`src/rtl/vga_pkg.sv`:
```
// Shared VGA pipeline definitions.
//   HOR_PIXELS / VER_PIXELS : active display size
//   rgb_t                   : 12-bit colour (4:4:4)
//   coord_t                 : 11-bit screen coordinate
//   TRANSPARENT_DEFAULT     : default colour key for sprite stages
//   vga_bus_t               : packed copy of the vga_if fields, used by delay lines
package vga_pkg;

    localparam int HOR_PIXELS = 1024;
    localparam int VER_PIXELS = 768;

    typedef logic [11:0] rgb_t;
    typedef logic [10:0] coord_t;

    localparam rgb_t TRANSPARENT_DEFAULT = 12'h000;

    typedef struct packed {
        coord_t hcount;
        coord_t vcount;
        logic   hsync;
        logic   vsync;
        logic   hblnk;
        logic   vblnk;
        rgb_t   rgb;
    } vga_bus_t;

endpackage

```
`src/rtl/vga_if.sv`:
```
// VGA timing + colour bundle passed along the draw-stage chain.
//   vga_in  modport : consumer side (all inputs)
//   vga_out modport : producer side (all outputs)
interface vga_if;

    logic [10:0] hcount;
    logic [10:0] vcount;
    logic        hsync;
    logic        vsync;
    logic        hblnk;
    logic        vblnk;
    logic [11:0] rgb;

    modport vga_in  (input  hcount, vcount, hsync, vsync, hblnk, vblnk, rgb);
    modport vga_out (output hcount, vcount, hsync, vsync, hblnk, vblnk, rgb);

endinterface

```
`src/rtl/vga_delay.sv`:
```
// DEPTH-stage shift register for the VGA bus plus a 1-bit sideband.
//   clk      : pixel clock
//   rst      : synchronous active-high reset, clears every stage
//   din      : VGA fields in
//   side_in  : sideband bit travelling with the pixel
//   dout     : VGA fields, DEPTH cycles later
//   side_out : sideband bit, DEPTH cycles later
module vga_delay
    import vga_pkg::*;
#(
    parameter int DEPTH = 2
) (
    input  logic     clk,
    input  logic     rst,
    input  vga_bus_t din,
    input  logic     side_in,
    output vga_bus_t dout,
    output logic     side_out
);

    vga_bus_t stage [DEPTH];
    logic     side  [DEPTH];

    always_ff @(posedge clk) begin
        if (rst) begin
            for (int unsigned i = 0; i < DEPTH; i++) begin
                stage[i] <= '0;
                side[i]  <= 1'b0;
            end
        end else begin
            stage[0] <= din;
            side[0]  <= side_in;
            for (int unsigned i = 1; i < DEPTH; i++) begin
                stage[i] <= stage[i-1];
                side[i]  <= side[i-1];
            end
        end
    end

    assign dout     = stage[DEPTH-1];
    assign side_out = side[DEPTH-1];

endmodule

```
`src/rtl/draw_player_sprite.sv`:
```
// Player sprite overlay stage: position, horizontal flip, animation frames
// from one ROM, colour-key transparency, configurable ROM latency.
//   clk, rst         : pixel clock, synchronous active-high reset
//   pos_x, pos_y     : sprite top-left corner (latched at vblank start)
//   flip, hide       : mirror / suppress (latched at vblank start)
//   anim_en          : advance the animation on vblank starts
//   rom_addr         : registered sprite ROM address
//   rom_rgb          : ROM data, ROM_LATENCY cycles after rom_addr
//   frame_idx        : current animation frame
//   vga_in / vga_out : upstream / downstream VGA bus
module draw_player_sprite
    import vga_pkg::*;
#(
    parameter int   SPRITE_W     = 140,
    parameter int   SPRITE_H     = 177,
    parameter int   FRAMES       = 4,
    parameter int   FRAME_PERIOD = 8,
    parameter int   ROM_LATENCY  = 1,
    parameter int   ADDR_W       = 17,
    parameter rgb_t TRANSPARENT  = TRANSPARENT_DEFAULT
) (
    input  logic              clk,
    input  logic              rst,
    input  logic [10:0]       pos_x,
    input  logic [10:0]       pos_y,
    input  logic              flip,
    input  logic              anim_en,
    input  logic              hide,
    output logic [ADDR_W-1:0] rom_addr,
    input  logic [11:0]       rom_rgb,
    output logic [2:0]        frame_idx,
    vga_if.vga_in             vga_in,
    vga_if.vga_out            vga_out
);

    localparam int L  = 1 + ROM_LATENCY;
    localparam int PW = (FRAME_PERIOD > 1) ? $clog2(FRAME_PERIOD) : 1;

    localparam logic [ADDR_W-1:0] FRAME_SIZE = ADDR_W'(SPRITE_W * SPRITE_H);
    localparam logic [ADDR_W-1:0] ROW_SIZE   = ADDR_W'(SPRITE_W);
    localparam logic [7:0]        LAST_COL   = 8'(SPRITE_W - 1);
    localparam logic [11:0]       W12        = 12'(SPRITE_W);
    localparam logic [11:0]       H12        = 12'(SPRITE_H);

    coord_t          sx, sy;
    logic            flip_q, hide_q;
    logic            vblnk_prev, vblnk_rise;
    logic [PW-1:0]   period_cnt;

    logic [11:0]       h12, v12, sx12, sy12;
    logic              inside_c, inside_d;
    logic [7:0]        rel_x, rel_y, col;
    logic [ADDR_W-1:0] addr_c;
    vga_bus_t          bus_in, bus_d;

    assign vblnk_rise = vga_in.vblnk && !vblnk_prev;

    // Shadow registers and animation only move at vblank start, so the
    // sprite never tears or changes frame mid-picture.
    always_ff @(posedge clk) begin
        if (rst) begin
            vblnk_prev <= 1'b0;
            sx         <= '0;
            sy         <= '0;
            flip_q     <= 1'b0;
            hide_q     <= 1'b1;
            period_cnt <= '0;
            frame_idx  <= '0;
        end else begin
            vblnk_prev <= vga_in.vblnk;
            if (vblnk_rise) begin
                sx     <= pos_x;
                sy     <= pos_y;
                flip_q <= flip;
                hide_q <= hide;
                if (anim_en) begin
                    if (period_cnt == PW'(FRAME_PERIOD - 1)) begin
                        period_cnt <= '0;
                        frame_idx  <= (frame_idx == 3'(FRAMES - 1)) ? '0 : frame_idx + 3'd1;
                    end else begin
                        period_cnt <= period_cnt + 1'b1;
                    end
                end
            end
        end
    end

    // 12-bit bounds so a sprite hanging off the right/bottom edge clips
    // instead of wrapping back to column/row 0.
    always_comb begin
        h12      = {1'b0, vga_in.hcount};
        v12      = {1'b0, vga_in.vcount};
        sx12     = {1'b0, sx};
        sy12     = {1'b0, sy};
        inside_c = (h12 >= sx12) && (h12 < sx12 + W12) &&
                   (v12 >= sy12) && (v12 < sy12 + H12) &&
                   !vga_in.hblnk && !vga_in.vblnk && !hide_q;
        rel_x    = 8'(vga_in.hcount - sx);
        rel_y    = 8'(vga_in.vcount - sy);
        col      = flip_q ? LAST_COL - rel_x : rel_x;
        addr_c   = ADDR_W'(frame_idx) * FRAME_SIZE + ADDR_W'(rel_y) * ROW_SIZE + ADDR_W'(col);
    end

    always_ff @(posedge clk) begin
        if (rst) begin
            rom_addr <= '0;
        end else begin
            rom_addr <= inside_c ? addr_c : '0;
        end
    end

    always_comb begin
        bus_in.hcount = vga_in.hcount;
        bus_in.vcount = vga_in.vcount;
        bus_in.hsync  = vga_in.hsync;
        bus_in.vsync  = vga_in.vsync;
        bus_in.hblnk  = vga_in.hblnk;
        bus_in.vblnk  = vga_in.vblnk;
        bus_in.rgb    = vga_in.rgb;
    end

    // The inside flag enters the delay line unregistered; its first stage
    // is the stage-A register, keeping it aligned with rom_rgb at depth L.
    vga_delay #(.DEPTH(L)) u_delay (
        .clk      (clk),
        .rst      (rst),
        .din      (bus_in),
        .side_in  (inside_c),
        .dout     (bus_d),
        .side_out (inside_d)
    );

    always_comb begin
        vga_out.hcount = bus_d.hcount;
        vga_out.vcount = bus_d.vcount;
        vga_out.hsync  = bus_d.hsync;
        vga_out.vsync  = bus_d.vsync;
        vga_out.hblnk  = bus_d.hblnk;
        vga_out.vblnk  = bus_d.vblnk;
        vga_out.rgb    = (!inside_d || rom_rgb == TRANSPARENT) ? bus_d.rgb : rom_rgb;
    end

endmodule

```
`src/flat_wrapper.sv`:
```
// flat-port wrapper written by rule: the top's interface ports become plain ports
module draw_player_sprite_flat import vga_pkg::*;
#(
    parameter int   SPRITE_W     = 140,
    parameter int   SPRITE_H     = 177,
    parameter int   FRAMES       = 4,
    parameter int   FRAME_PERIOD = 8,
    parameter int   ROM_LATENCY  = 1,
    parameter int   ADDR_W       = 17,
    parameter rgb_t TRANSPARENT  = TRANSPARENT_DEFAULT
)
  (clk, rst, pos_x, pos_y, flip, anim_en, hide, rom_addr, rom_rgb, frame_idx, vga_in_hcount, vga_in_vcount, vga_in_hsync, vga_in_vsync, vga_in_hblnk, vga_in_vblnk, vga_in_rgb, vga_out_hcount, vga_out_vcount, vga_out_hsync, vga_out_vsync, vga_out_hblnk, vga_out_vblnk, vga_out_rgb);
  vga_if vga_in_i ();
  vga_if vga_out_i ();
  input  logic clk;
  input  logic rst;
  input  logic [10:0] pos_x;
  input  logic [10:0] pos_y;
  input  logic flip;
  input  logic anim_en;
  input  logic hide;
  output logic [ADDR_W-1:0] rom_addr;
  input  logic [11:0] rom_rgb;
  output logic [2:0] frame_idx;
  input wire logic [$bits(vga_in_i.hcount)-1:0] vga_in_hcount;
  input wire logic [$bits(vga_in_i.vcount)-1:0] vga_in_vcount;
  input wire logic [$bits(vga_in_i.hsync)-1:0] vga_in_hsync;
  input wire logic [$bits(vga_in_i.vsync)-1:0] vga_in_vsync;
  input wire logic [$bits(vga_in_i.hblnk)-1:0] vga_in_hblnk;
  input wire logic [$bits(vga_in_i.vblnk)-1:0] vga_in_vblnk;
  input wire logic [$bits(vga_in_i.rgb)-1:0] vga_in_rgb;
  output wire logic [$bits(vga_out_i.hcount)-1:0] vga_out_hcount;
  output wire logic [$bits(vga_out_i.vcount)-1:0] vga_out_vcount;
  output wire logic [$bits(vga_out_i.hsync)-1:0] vga_out_hsync;
  output wire logic [$bits(vga_out_i.vsync)-1:0] vga_out_vsync;
  output wire logic [$bits(vga_out_i.hblnk)-1:0] vga_out_hblnk;
  output wire logic [$bits(vga_out_i.vblnk)-1:0] vga_out_vblnk;
  output wire logic [$bits(vga_out_i.rgb)-1:0] vga_out_rgb;
  assign vga_in_i.hcount = vga_in_hcount;
  assign vga_in_i.vcount = vga_in_vcount;
  assign vga_in_i.hsync = vga_in_hsync;
  assign vga_in_i.vsync = vga_in_vsync;
  assign vga_in_i.hblnk = vga_in_hblnk;
  assign vga_in_i.vblnk = vga_in_vblnk;
  assign vga_in_i.rgb = vga_in_rgb;
  assign vga_out_hcount = vga_out_i.hcount;
  assign vga_out_vcount = vga_out_i.vcount;
  assign vga_out_hsync = vga_out_i.hsync;
  assign vga_out_vsync = vga_out_i.vsync;
  assign vga_out_hblnk = vga_out_i.hblnk;
  assign vga_out_vblnk = vga_out_i.vblnk;
  assign vga_out_rgb = vga_out_i.rgb;
  draw_player_sprite #(.SPRITE_W(SPRITE_W), .SPRITE_H(SPRITE_H), .FRAMES(FRAMES), .FRAME_PERIOD(FRAME_PERIOD), .ROM_LATENCY(ROM_LATENCY), .ADDR_W(ADDR_W), .TRANSPARENT(TRANSPARENT)) u_core (.clk(clk), .rst(rst), .pos_x(pos_x), .pos_y(pos_y), .flip(flip), .anim_en(anim_en), .hide(hide), .rom_addr(rom_addr), .rom_rgb(rom_rgb), .frame_idx(frame_idx), .vga_in(vga_in_i), .vga_out(vga_out_i));
endmodule
```
`config.mk`:
```
export PLATFORM = asap7
export DESIGN_NAME = draw_player_sprite_flat
export DESIGN_NICKNAME = d
export VERILOG_FILES = /design/src/rtl/vga_pkg.sv /design/src/rtl/vga_if.sv /design/src/rtl/vga_delay.sv /design/src/rtl/draw_player_sprite.sv /design/src/flat_wrapper.sv
export SDC_FILE = /design/constraint.sdc
export NUM_CORES = 1
export LEC_CHECK = 0
export ABC_CLOCK_PERIOD_IN_PS = 1740
export BUFFER_PORTS_ARGS = -buffer_cell BUFx2_ASAP7_75t_R
export CORE_MARGIN = 1
export CORE_UTILIZATION = 63
export CORNER = BC
export DETAILED_ROUTE_END_ITERATION = 16
export PLACE_DENSITY_LB_ADDON = 0.08
export SKIP_LAST_GASP = 1
export SLEW_MARGIN = 20
export SYNTH_ARGS = -nofsm -noshare
export SYNTH_HDL_FRONTEND = slang
export SYNTH_HIERARCHICAL = 1
export SYNTH_MINIMUM_KEEP_SIZE = 0
export SYNTH_SLANG_ARGS = --single-unit
export TNS_END_PERCENT = 50
```
`constraint.sdc`:
```
# times in ps, capacitances in fF
create_clock -name clk -period 1740 [get_ports clk]
set_clock_uncertainty 15 [all_clocks]
set_input_delay 87 -clock clk [delete_from_list [all_inputs] [get_ports clk]]
set_output_delay 87 -clock clk [all_outputs]
set_load 0.5 [all_outputs]
```
==> results of run 1 <==
[cell usage after synthesis (18+ instances only)]
cell	count	area, sq um
OA21x2	28	2.86
BUFx2	66	4.81
AO21x1	53	4.64
OA211x2	44	5.13
XOR2x2	26	4.17
AND3x1	31	2.71
OR3x1	18	1.57
OR2x2	20	1.75
MAJx2	28	3.67
DFFHQNx1	126	36.7
INVx1	96	4.20
NAND2x1	52	4.55
XNOR2x2	48	7.70
AND2x2	58	5.07
NOR2x1	61	5.34
[placed cells by master, fill, tap and decap left out, types with 31 or more instances in the layout]
cell type	count
AND2x2	58
NOR2x1	61
INVx1	96
DFFHQNx1	126
XNOR2x2	48
BUFx2	135
AND3x1	31
AO21x1	53
OA211x2	44
NAND2x1	52
[layer usage]
metal  share of wire (%)  vias up  global-route usage (%)
M1                     -     3098                       -
M2                    35     4167                    22.5
M3                    51      496                    23.5
M4                   8.0      127                    2.91
M5                   6.2        0                    4.79
M6                     0        0                       0
M7                     0        -                       0
[flip-flops by register name (all words and copies together) (netlist names)]
| register | count |
|---|---|
| u_core/frame_idx | 3 |
| u_core/sy | 11 |
| u_core/hide_q | 1 |
| u_core/rom_addr | 17 |
| u_core/flip_q | 1 |
| u_core/vblnk_prev | 1 |
| u_core/u_delay/side | 2 |
| u_core/period_cnt | 3 |
| u_core/u_delay/stage | 76 |
| u_core/sx | 11 |
[path summary, 6_finish.rpt]
path                                                             start                                      to  slack (ps)  cells past startpoint
worst min register to register  u_core/u_delay/stage[0][22]$_SDFF_PP0_  u_core/u_delay/stage[0][60]$_SDFF_PP0_          16                      1
worst max register to register               u_core/sy[0]$_SDFFE_PP0P_          u_core/rom_addr[16]$_SDFF_PP0_        1006                     20
worst max-delay path                         u_core/sy[0]$_SDFFE_PP0P_          u_core/rom_addr[16]$_SDFF_PP0_        1006                     20
worst min-delay path            u_core/u_delay/stage[0][22]$_SDFF_PP0_  u_core/u_delay/stage[0][60]$_SDFF_PP0_          16                      1
[power by group]
group          total (W)  switching [W]  internal [W]  leakage (nW)
Sequential      0.000119     0.00000517      0.000114          20.4
Clock           0.000138      0.0000497     0.0000885          5.63
Combinational   0.000183      0.0000863     0.0000962          60.9
Total           0.000440       0.000141      0.000299          86.9
[cell type report]
class | instances | area (sq um)
Clock buffer | 25 | 5.28
Clock inverter | 7 | 0.904
Fill cell | 864 | 50.6
Inverter | 98 | 4.34
Multi-Input combinational cell | 598 | 68.0
Sequential cell | 126 | 36.7
Tap cell | 98 | 2.86
Timing Repair Buffer | 135 | 9.86
[metrics by stage]
step / cells / total power [W] / instance area (sq um)
2_1_floorplan: 902 / 0.000287 / 116
3_3_place_gp: 1055 / 0.000301 / 122
3_5_place_dp: 1055 / 0.000304 / 122
4_1_cts: 1087 / 0.000440 / 128
5_1_grt: 1087 / 0.000451 / 128
6_report: 1087 / 0.000440 / 128
[worst max-delay path, stage by stage (launching register included)]
cell,delay (ps)
DFFHQNx1,51
NOR2x1,21
INVx1,13
FAx1,157
INVx1,72
AND3x1,29
AO21x1,13
XNOR2x2,27
FAx1,64
MAJx2,36
MAJx2,19
INVx1,10
FAx1,18
AO31x2,21
AO221x1,27
NAND2x1,15
AO32x2,27
OA21x2,22
AO221x1,26
XNOR2x1,17
AND2x4,16
[logic make-up after synthesis]
logic type / Yosys count / synth area share, %
adder cells (fa/ha/maj): 41 / 5.46
buffers and inverters: 178 / 9.59
AO/OA/AOI/OAI: 184 / 18.3
AND/OR/NAND/NOR: 295 / 24.1
XOR/XNOR: 78 / 10.8
flip-flops: 126 / 31.7
==> insert_results.sql, run 1 <==
INSERT INTO impl_metrics (metric_group, metric, value, unit) VALUES
('cells_and_area', 'antenna_cells_inserted', '0', ''),
('cts', 'clkSlewWorstSetupHoldPaths', '12', 'ps'),
('synthesis', 'dominantRegCellSynth', 'DFFHQNx1', ''),
('synthesis', 'synth_warnings', '34', ''),
('synthesis', 'synth_async_sr_flop_share', '0', '%'),
('floorplan', 'core_box_area', '179', 'sq um'),
('cts', 'clock_tree_from_tritoncts', 'built', ''),
('global_routing', 'grt_start_max_net_pins', '50', ''),
('placed_design', 'detailedPlacementHpwl', '1.71', 'mm'),
('synthesis', 'synth-seq-area-share', '31.7', '%'),
('run', 'max_cap_viol_count', '0', ''),
('synthesis', 'syn-num-nets', '992', ''),
('worst_setup_path', 'worst_setup_path_start_kind', 'flop', ''),
('drt', 'remaining_drc_errors', '0', ''),
('floorplan', 'initial_utilization', '64.9', '%'),
('drt', 'wl_per_cell', '2.03', 'microns'),
('sta', 'timing.final.crit_period', '734', 'ps'),
('cells_and_area', 'drive_above_1_share', '45.9', '%'),
('cells_and_area', 'final_net_count', '1066', ''),
('drt', 'detailed_router_s_first_iteration_violation_count', '203', ''),
('sta', 'max_slew.worst_pin.slew', '250', 'ps'),
('placed_design', 'gpl.final_weighted_congestion', '0.582', ''),
('drt', 'detail_route.wirelength.m2', '764', 'microns'),
('global_routing', 'grt.overflow.total', '0', ''),
('global_routing', 'grt_pass1_vias', '7520', ''),
('synthesis', 'post_synth_inst_count', '902', ''),
('sta', 'timing.fmax', '1.36', 'GHz'),
('cts', 'insertion_delay', '62', 'ps'),
('sta', 'finalHoldViolations', '0', ''),
('floorplan', 'die_area', '242', 'sq um'),
('sta', 'finalSetupViolCount', '0', ''),
('power_and_ir_drop', 'p_leak', '86.9', 'nW'),
('cts', 'cts.path.max_buffers', '2', ''),
('drt', 'vias', '7888', ''),
('hold_path', 'hold_path.class', 'reg -> reg', ''),
('synthesis', 'post_synth_instance_area', '116', 'sq um'),
('floorplan', 'die-height', '15.6', 'microns'),
('placed_design', 'io_buffer_count', '134', ''),
('cells_and_area', 'syn_to_final_growth', '10.5', '%'),
('drt', 'first_pass_iters', '4', ''),
('floorplan', 'design.portCount', '135', ''),
('drt', 'detail_route.wirelength', '2.21', 'mm'),
('sta', 'slew_violations', '0', ''),
('power_and_ir_drop', 'power.density', '3440', 'nW/um^2'),
('drt', 'route.antenna.remaining_nets', '0', ''),
('worst_setup_path', 'critPathRequiredTime', '1777', 'ps'),
('synthesis', 'synth.distinct_cells', '51', ''),
('drt', 'detail_route.vias_per_cell', '7.26', ''),
('synthesis', 'synth.avg_cell_area', '0.128', 'sq um'),
('global_routing', 'gr-usage-all-layers', '11.0', '%'),
('floorplan', 'rows', '49', ''),
('cts', 'cts_hold_repair_buffers', '0', ''),
('worst_setup_path', 'cp_data_arrival_time', '771', 'ps'),
('sta', 'rsz0062_at_grt', 'false', ''),
('cts', 'cts-resized-gates', '0', ''),
('cts', 'clock_tree.htree_level_count', '4', ''),
('sta', 'postLayoutSetupSlackWorst', '1006', 'ps'),
('sta', 'timing.slew.headroom', '21.9', '%'),
('cts', 'cts_sinks', '126', ''),
('placed_design', 'detailedPlace.worstSlack', '959', 'ps'),
('floorplan', 'fp.dieW', '15.6', 'microns'),
('worst_setup_path', 'timing_worst_setup_path_type', 'reg -> reg', ''),
('worst_setup_path', 'top_fanout_value_on_the_critical_path', '14', ''),
('cells_and_area', 'final_core_util', '71.7', '%'),
('synthesis', 'synth.ff_latch_count', '126', ''),
('cts', 'clk_root_buffer_cell', 'BUFx4', ''),
('cts', 'cts_made_buffers', '17', ''),
('sta', 'final_hold_slack', '15.9', 'ps'),
('worst_setup_path', 'crit_path_end_kind', 'flop', ''),
('sta', 'fin_tns_setup', '0', 'ps'),
('outcome', 'outcome', 'complete, no violations', ''),
('drt', 'm4_length', '177', 'microns'),
('global_routing', 'grt_first_pass_wirelength', '3.51', 'mm'),
('power_and_ir_drop', 'largest_vdd_supply_drop', '0.00115', 'V'),
('drt', 'wl_m3', '1.13', 'mm'),
('sta', 'period_share', '42.2', '%'),
('cts', 'cts.repair_timing.setup_buffer_count', '0', '');
Power figures use the tool's default switching activity.
==> run 2, diff against run 1 <==
Settings changed: ABC_CLOCK_PERIOD_IN_PS 1740 to 750, CORE_UTILIZATION 63 to 58.
Clock period 1740 ps to 750 ps, I/O delays scaled along.
==> run 2 against run 1 <==
Effect of this change: worst hold slack worse by 13 ps; largest power group unchanged; routed wire length grew 1.4%; setup slack worse by 890 ps; via count grew 4.3%; clock power rose by 120%; die area grew 7.5%; power increased by 130%; clock-buffer cell count decreased by 4.
==> insert_results.sql, run 2 (synthesis results as in run 1) <==
INSERT INTO impl_metrics (metric_group, metric, value, unit) VALUES
('outcome', 'outcome', 'complete, no violations', ''),
('drt', 'detail_route.wirelength', '2.24', 'mm'),
('placed_design', 'postPlaceCellArea', '122', 'sq um'),
('placed_design', 'gpl.final_weighted_congestion', '0.567', ''),
('sta', 'rsz0062_at_grt', 'false', ''),
('cells_and_area', 'finish.instance_area', '139', 'sq um'),
('power_and_ir_drop', 'p_sw', '0.000338', 'W'),
('floorplan', 'fp.dieW', '16.1', 'microns'),
('cells_and_area', 'flip_flop_count_of_the_largest_register_after_layout', '76', ''),
('power_and_ir_drop', 'finalPower', '0.00102', 'W'),
('cells_and_area', 'max_flop_register', 'u_core/u_delay/stage', ''),
('drt', 'remaining_drc_errors', '0', ''),
('cts', 'insertion_delay', '62', 'ps'),
('cells_and_area', 'register_area', '36.7', 'sq um'),
('cts', 'cts-resized-gates', '0', ''),
('global_routing', 'grt_pass1_vias', '7900', ''),
('sta', 'finalSetupViolCount', '0', ''),
('drt', 'detailed_router_s_first_iteration_violation_count', '207', ''),
('drt', 'route.antenna.remaining_nets', '0', ''),
('run', 'max_cap_viol_count', '0', ''),
('floorplan', 'rows', '52', ''),
('power_and_ir_drop', 'internal_power', '0.000684', 'W'),
('global_routing', 'grt.overflow.total', '0', ''),
('global_routing', 'grt_first_pass_wirelength', '3.66', 'mm'),
('sta', 'finalHoldViolations', '0', ''),
('sta', 'timing.fmax', '1.59', 'GHz'),
('placed_design', 'detailedPlace.worstSlack', '14.7', 'ps'),
('power_and_ir_drop', 'power.clock.fraction', '29.9', '%'),
('sta', 'timing.slew.headroom', '50.6', '%'),
('cells_and_area', 'final_net_count', '1216', ''),
('worst_setup_path', 'timing_worst_setup_path_type', 'reg -> reg', ''),
('cells_and_area', 'fillCellCount', '1012', ''),
('floorplan', 'initial_utilization', '58.6', '%'),
('drt', 'vias', '8230', ''),
('cells_and_area', 'multi_input_area', '68.0', 'sq um'),
('power_and_ir_drop', 'sequentialPowerShare', '27.0', '%'),
('cts', 'clock_tree.htree_level_count', '4', ''),
('cts', 'clkSlewWorstSetupHoldPaths', '12', 'ps'),
('power_and_ir_drop', 'p_leak', '93.2', 'nW'),
('cells_and_area', 'final_common_cell', 'BUFx2', ''),
('floorplan', 'design.portCount', '135', ''),
('cells_and_area', 'leading_registers_by_flop_count', 'u_core/u_delay/stage (76), u_core/rom_addr (17)', ''),
('floorplan', 'die-height', '16.1', 'microns'),
('cts', 'cts_made_buffers', '17', ''),
('global_routing', 'gr-usage-all-layers', '10.6', '%'),
('placed_design', 'detailedPlacementHpwl', '1.61', 'mm'),
('cells_and_area', 'mostFrequentLayoutCells', 'BUFx2 (280), DFFHQNx1 (126), INVx1 (96)', ''),
('worst_setup_path', 'critPathRequiredTime', '787', 'ps'),
('worst_setup_path', 'top_fanout_value_on_the_critical_path', '7', ''),
('cts', 'clk_root_buffer_cell', 'BUFx4', ''),
('sta', 'slew_violations', '0', ''),
('drt', 'first_pass_iters', '4', ''),
('sta', 'timing.final.crit_period', '630', 'ps'),
('cts', 'cts_sinks', '126', ''),
('hold_path', 'hold_path.class', 'in -> reg', ''),
('worst_setup_path', 'cp_data_arrival_time', '667', 'ps'),
('cts', 'cts.path.max_buffers', '2', ''),
('power_and_ir_drop', 'power.density', '7340', 'nW/um^2'),
('cells_and_area', 'antenna_cells_inserted', '0', ''),
('sta', 'fin_tns_setup', '0', 'ps'),
('cts', 'clock_tree_from_tritoncts', 'built', ''),
('drt', 'wl_per_cell', '1.80', 'microns'),
('sta', 'period_share', '84.0', '%'),
('floorplan', 'core_box_area', '198', 'sq um'),
('worst_setup_path', 'worst_setup_path_start_kind', 'flop', ''),
('cells_and_area', 'drive_above_1_share', '53.0', '%'),
('cells_and_area', 'syn_to_final_growth', '20.1', '%'),
('global_routing', 'grt_start_max_net_pins', '50', ''),
('drt', 'detail_route.vias_per_cell', '6.62', ''),
('power_and_ir_drop', 'share_comb_of_total_power', '43.1', '%'),
('worst_setup_path', 'crit_path_end_kind', 'flop', ''),
('sta', 'max_slew.worst_pin.slew', '158', 'ps'),
('placed_design', 'io_buffer_count', '134', ''),
('sta', 'postLayoutSetupSlackWorst', '120', 'ps'),
('power_and_ir_drop', 'largest_vdd_supply_drop', '0.00212', 'V'),
('power_and_ir_drop', 'power.share.switching', '33.1', '%'),
('floorplan', 'die_area', '260', 'sq um');
## run 2: cell types whose count changed in the layout (fill, tap and decap cells not counted), sizes merged
cell	change
CKINVDC	+1
BUF	+146
INV	+3
## run 2: power groups by stage
stage | clock (W) | combinational [W] | sequential, W
final | 0.000306 | 0.000440 | 0.000276
after global routing | 0.000317 | 0.000458 | 0.000276
after CTS | 0.000308 | 0.000437 | 0.000276
after detailed placement | 0 | 0.000420 | 0.000283
after global placement | 0 | 0.000419 | 0.000283
after floorplan | 0 | 0.000390 | 0.000277
## run 2: area by class of cell
type / instances / share of cell area, %
repair buffers: 285 / 15.0
clock buffers: 21 / 3.27
well taps: 104 / 2.18
clock inverters: 11 / 1.12
inverters: 98 / 3.12
flip-flops and latches: 126 / 26.4
multi-input cells: 598 / 48.9
## run 2: layer usage
| layer | wire [microns] | vias up | part of all wire, % | GRT usage, % |
|---|---|---|---|---|
| M3 | 1160 | 372 | 52 | 22.6 |
| M5 | 84 | 0 | 3.8 | 2.82 |
| M4 | 131 | 93 | 5.8 | 2.46 |
| M7 | 0 | - | 0 | 0 |
| M1 | - | 3398 | - | - |
| M2 | 861 | 4367 | 38 | 23.5 |
| M6 | 0 | 0 | 0 | 0 |
## run 2: repair_timing
| item | CTS | global route |
|---|---|---|
| endpoints found under the setup margin | 0 | 1 |
| hold buffers | 145 | 0 |
| hold endpoints to repair | 64 | 0 |
| setup buffers | 0 | 4 |
## run 2: worst paths after layout
path	cells after the start	from	slack (ps)	endpoint
setup / recovery	23	u_core/sy[0]$_SDFFE_PP0P_	120	u_core/rom_addr[16]$_SDFF_PP0_
hold / removal	4	vga_in_hcount[9]	3	u_core/u_delay/stage[0][36]$_SDFF_PP0_
setup reg to reg	23	u_core/sy[0]$_SDFFE_PP0P_	120	u_core/rom_addr[16]$_SDFF_PP0_
hold reg to reg	1	u_core/u_delay/stage[0][12]$_SDFF_PP0_	16	u_core/u_delay/stage[0][50]$_SDFF_PP0_
## run 2: through the flow
step | cells | util (%) | hold WS, ps
floorplan | 902 | - | 17.6
global placement | 1062 | 61.7 | 17.9
detailed placement | 1062 | 61.7 | 18.0
CTS | 1239 | 70.1 | 0.0248
global route | 1243 | 70.3 | 1.17
finish | 1243 | 70.3 | 3.32
## run 2: critical path: stages, from the launching register on
cell,delay [ps]
DFFHQNx1,50
NOR2x1,20
INVx1,14
FAx1,24
INVx1,16
MAJx2,26
AO21x1,19
AND2x2,20
INVx1,17
FAx1,82
INVx1,29
AND3x1,23
OA211x2,19
OR3x1,20
XNOR2x2,30
AO21x1,22
AO21x1,18
AO221x1,28
NAND2x1,15
AO32x2,27
OA21x2,22
AO221x1,26
XNOR2x1,17
AND2x4,16
==> run 3, diff against run 2 <==
Settings changed: ABC_CLOCK_PERIOD_IN_PS 750 to 540, CORE_UTILIZATION 58 to 53.
Clock period 750 ps to 540 ps, I/O delays scaled along.
==> run 3 against run 2 <==
Effect of this change: the run now ends with negative setup slack unresolved; routed wire length increased by 9.2%; final cell count increased by 10%; combinational power increased by 56%; sequential cell count unchanged; die area increased by 8.2%; clock-buffer cell count decreased by 1; via count increased by 7.6%; register-to-register slack got worse by 120 ps; setup slack got worse by 120 ps; first-iteration DRC count increased by 22%; non-clock buffer count increased by 123.
==> insert_results.sql, run 3 (synthesis results as in run 1) <==
INSERT INTO impl_metrics (metric_group, metric, value, unit) VALUES
('outcome', 'outcome', 'complete, but fails checks', ''),
('outcome', 'violations', 'negative setup slack', ''),
('sta', 'finalHoldViolations', '0', ''),
('drt', 'detail_route.vias_per_cell', '6.46', ''),
('drt', 'route.antenna.remaining_nets', '0', ''),
('worst_setup_path', 'worst_setup_path_start_kind', 'flop', ''),
('drt', 'remaining_drc_errors', '0', ''),
('hold_path', 'hold_path.class', 'in -> reg', ''),
('sta', 'max_slew.worst_pin.slew', '183', 'ps'),
('cts', 'clock_tree_from_tritoncts', 'built', ''),
('worst_setup_path', 'top_fanout_value_on_the_critical_path', '4', ''),
('sta', 'period_share', '100', '%'),
('cells_and_area', 'mostFrequentLayoutCells', 'BUFx2 (345), DFFHQNx1 (126), INVx1 (93)', ''),
('power_and_ir_drop', 'largest_vdd_supply_drop', '0.00499', 'V'),
('global_routing', 'grt_first_pass_wirelength', '3.86', 'mm'),
('placed_design', 'gpl.final_weighted_congestion', '0.574', ''),
('drt', 'detailed_router_s_first_iteration_violation_count', '253', ''),
('drt', 'm4_length', '167', 'microns'),
('cells_and_area', 'leading_registers_by_flop_count', 'u_core/u_delay/stage (76), u_core/rom_addr (17)', ''),
('drt', 'detail_route.wirelength', '2.45', 'mm'),
('floorplan', 'rows', '54', ''),
('drt', 'detail_route.wirelength.m2', '907', 'microns'),
('drt', 'wl_per_cell', '1.78', 'microns'),
('sta', 'rsz0062_at_grt', 'true', ''),
('cells_and_area', 'fin_cells', '1370', ''),
('cts', 'cts.path.max_buffers', '2', ''),
('worst_setup_path', 'crit_path_end_kind', 'flop', ''),
('cells_and_area', 'max_flop_register', 'u_core/u_delay/stage', ''),
('sta', 'timing.slew.headroom', '42.9', '%'),
('floorplan', 'initial_utilization', '53.9', '%'),
('cts', 'insertion_delay', '68', 'ps'),
('worst_setup_path', 'cp_data_arrival_time', '582', 'ps'),
('global_routing', 'grt_pass1_vias', '8452', ''),
('sta', 'timing.fmax', '1.85', 'GHz'),
('floorplan', 'fp.dieW', '16.8', 'microns'),
('cts', 'clock_tree.htree_level_count', '4', ''),
('cells_and_area', 'final_net_count', '1339', ''),
('drt', 'vias', '8854', ''),
('cts', 'clkSlewWorstSetupHoldPaths', '13', 'ps'),
('floorplan', 'core_box_area', '215', 'sq um'),
('cells_and_area', 'final_common_cell', 'BUFx2', ''),
('placed_design', 'io_buffer_count', '134', ''),
('floorplan', 'design.portCount', '135', ''),
('floorplan', 'die-height', '16.8', 'microns'),
('cells_and_area', 'antenna_cells_inserted', '0', ''),
('sta', 'timing.final.crit_period', '542', 'ps'),
('floorplan', 'die_area', '282', 'sq um'),
('sta', 'finalSetupViolCount', '1', ''),
('placed_design', 'numPlacedInstances', '1113', ''),
('power_and_ir_drop', 'power.density', '10100', 'nW/um^2'),
('run', 'max_cap_viol_count', '0', ''),
('cells_and_area', 'final_core_util', '69.7', '%'),
('worst_setup_path', 'critPathRequiredTime', '581', 'ps'),
('global_routing', 'grt.overflow.total', '0', ''),
('cells_and_area', 'syn_to_final_growth', '29.3', '%'),
('cells_and_area', 'drive_above_1_share', '57.9', '%'),
('drt', 'first_pass_iters', '4', ''),
('cells_and_area', 'flip_flop_count_of_the_largest_register_after_layout', '76', ''),
('placed_design', 'detailedPlace.worstSlack', '-16.4', 'ps'),
('cts', 'clk_root_buffer_cell', 'BUFx4', ''),
('power_and_ir_drop', 'p_leak', '102', 'nW'),
('sta', 'slew_violations', '0', ''),
('cts', 'cts_made_buffers', '17', ''),
('worst_setup_path', 'timing_worst_setup_path_type', 'reg -> reg', ''),
('cts', 'cts_sinks', '126', ''),
('drt', 'wl_m3', '1.28', 'mm'),
('placed_design', 'detailedPlacementHpwl', '1.67', 'mm'),
('sta', 'postLayoutSetupSlackWorst', '-1.63', 'ps'),
('drt', 'top_layer_used', 'M5', ''),
('global_routing', 'grt_start_max_net_pins', '50', ''),
('global_routing', 'gr-usage-all-layers', '10.4', '%');
-- run 3: routing by layer --
metal | global-route usage (%) | vias up
M4 | 2.42 | 104
M1 | - | 3646
M7 | 0 | -
M3 | 23.0 | 419
M2 | 22.0 | 4685
M5 | 2.91 | 0
M6 | 0 | 0
-- run 3: what timing repair did --
| item | 4_1_cts | 5_1_grt |
|---|---|---|
| hold endpoints to repair | 70 | 10 |
| pin swaps | 14 | 18 |
| hold buffers | 201 | 10 |
| resized for setup | 2 | 4 |
| setup buffers | 7 | 7 |
| setup endpoints to repair | 4 | 6 |
-- run 3: area by class of cell --
class	count	area, sq um
Inverter	98	4.42
Sequential cell	126	36.7
Fill cell	1089	65.2
Clock buffer	20	4.68
Timing Repair Buffer	408	30.8
Tap cell	108	3.15
Clock inverter	12	1.92
Multi-Input combinational cell	598	68.1
-- run 3: path summary, 6_finish.rpt --
check                                                       startpoint                                      to  slack, ps  cells after the start
worst max register to register               u_core/sx[0]$_SDFFE_PP0P_          u_core/rom_addr[16]$_SDFF_PP0_         -2                     21
worst min register to register  u_core/u_delay/stage[0][26]$_SDFF_PP0_  u_core/u_delay/stage[0][64]$_SDFF_PP0_         15                      1
worst max-delay path                         u_core/sx[0]$_SDFFE_PP0P_          u_core/rom_addr[16]$_SDFF_PP0_         -2                     21
worst min-delay path                                          pos_y[8]               u_core/sy[8]$_SDFFE_PP0P_          2                      5
-- run 3: where the power goes --
group / internal, W / switching, W
logic: 0.000384 / 0.000303
clock network: 0.000268 / 0.000180
registers: 0.000366 / 0.0000129
-- run 3: through the flow --
step	power [W]	instance area, sq um	setup TNS, ps	hold slack (ps)
6_report	0.00151	150	-1.63	2.04
5_1_grt	0.00155	150	-60.6	0.00659
3_3_place_gp	0.00102	126	-15.8	17.8
3_5_place_dp	0.00102	126	-41.3	18.0
4_1_cts	0.00150	148	0	0.224
2_1_floorplan	0.000927	116	-76.0	13.1
-- run 3: critical path, stage by stage, from the launching register on --
cell and delay, ps:
DFFHQNx1 38, OR2x2 23, FAx1 22, INVx1 14
MAJx2 22, MAJx2 22, MAJx2 21, MAJx2 20
XOR2x2 20, OR4x1 27, XNOR2x2 22, XNOR2x2 26
FAx1 40, FAx1 30, AO31x2 25, AO221x1 27
NAND2x1 10, AO32x2 30, OA21x2 21, AO221x1 24
XNOR2x1 17, AND2x4 16
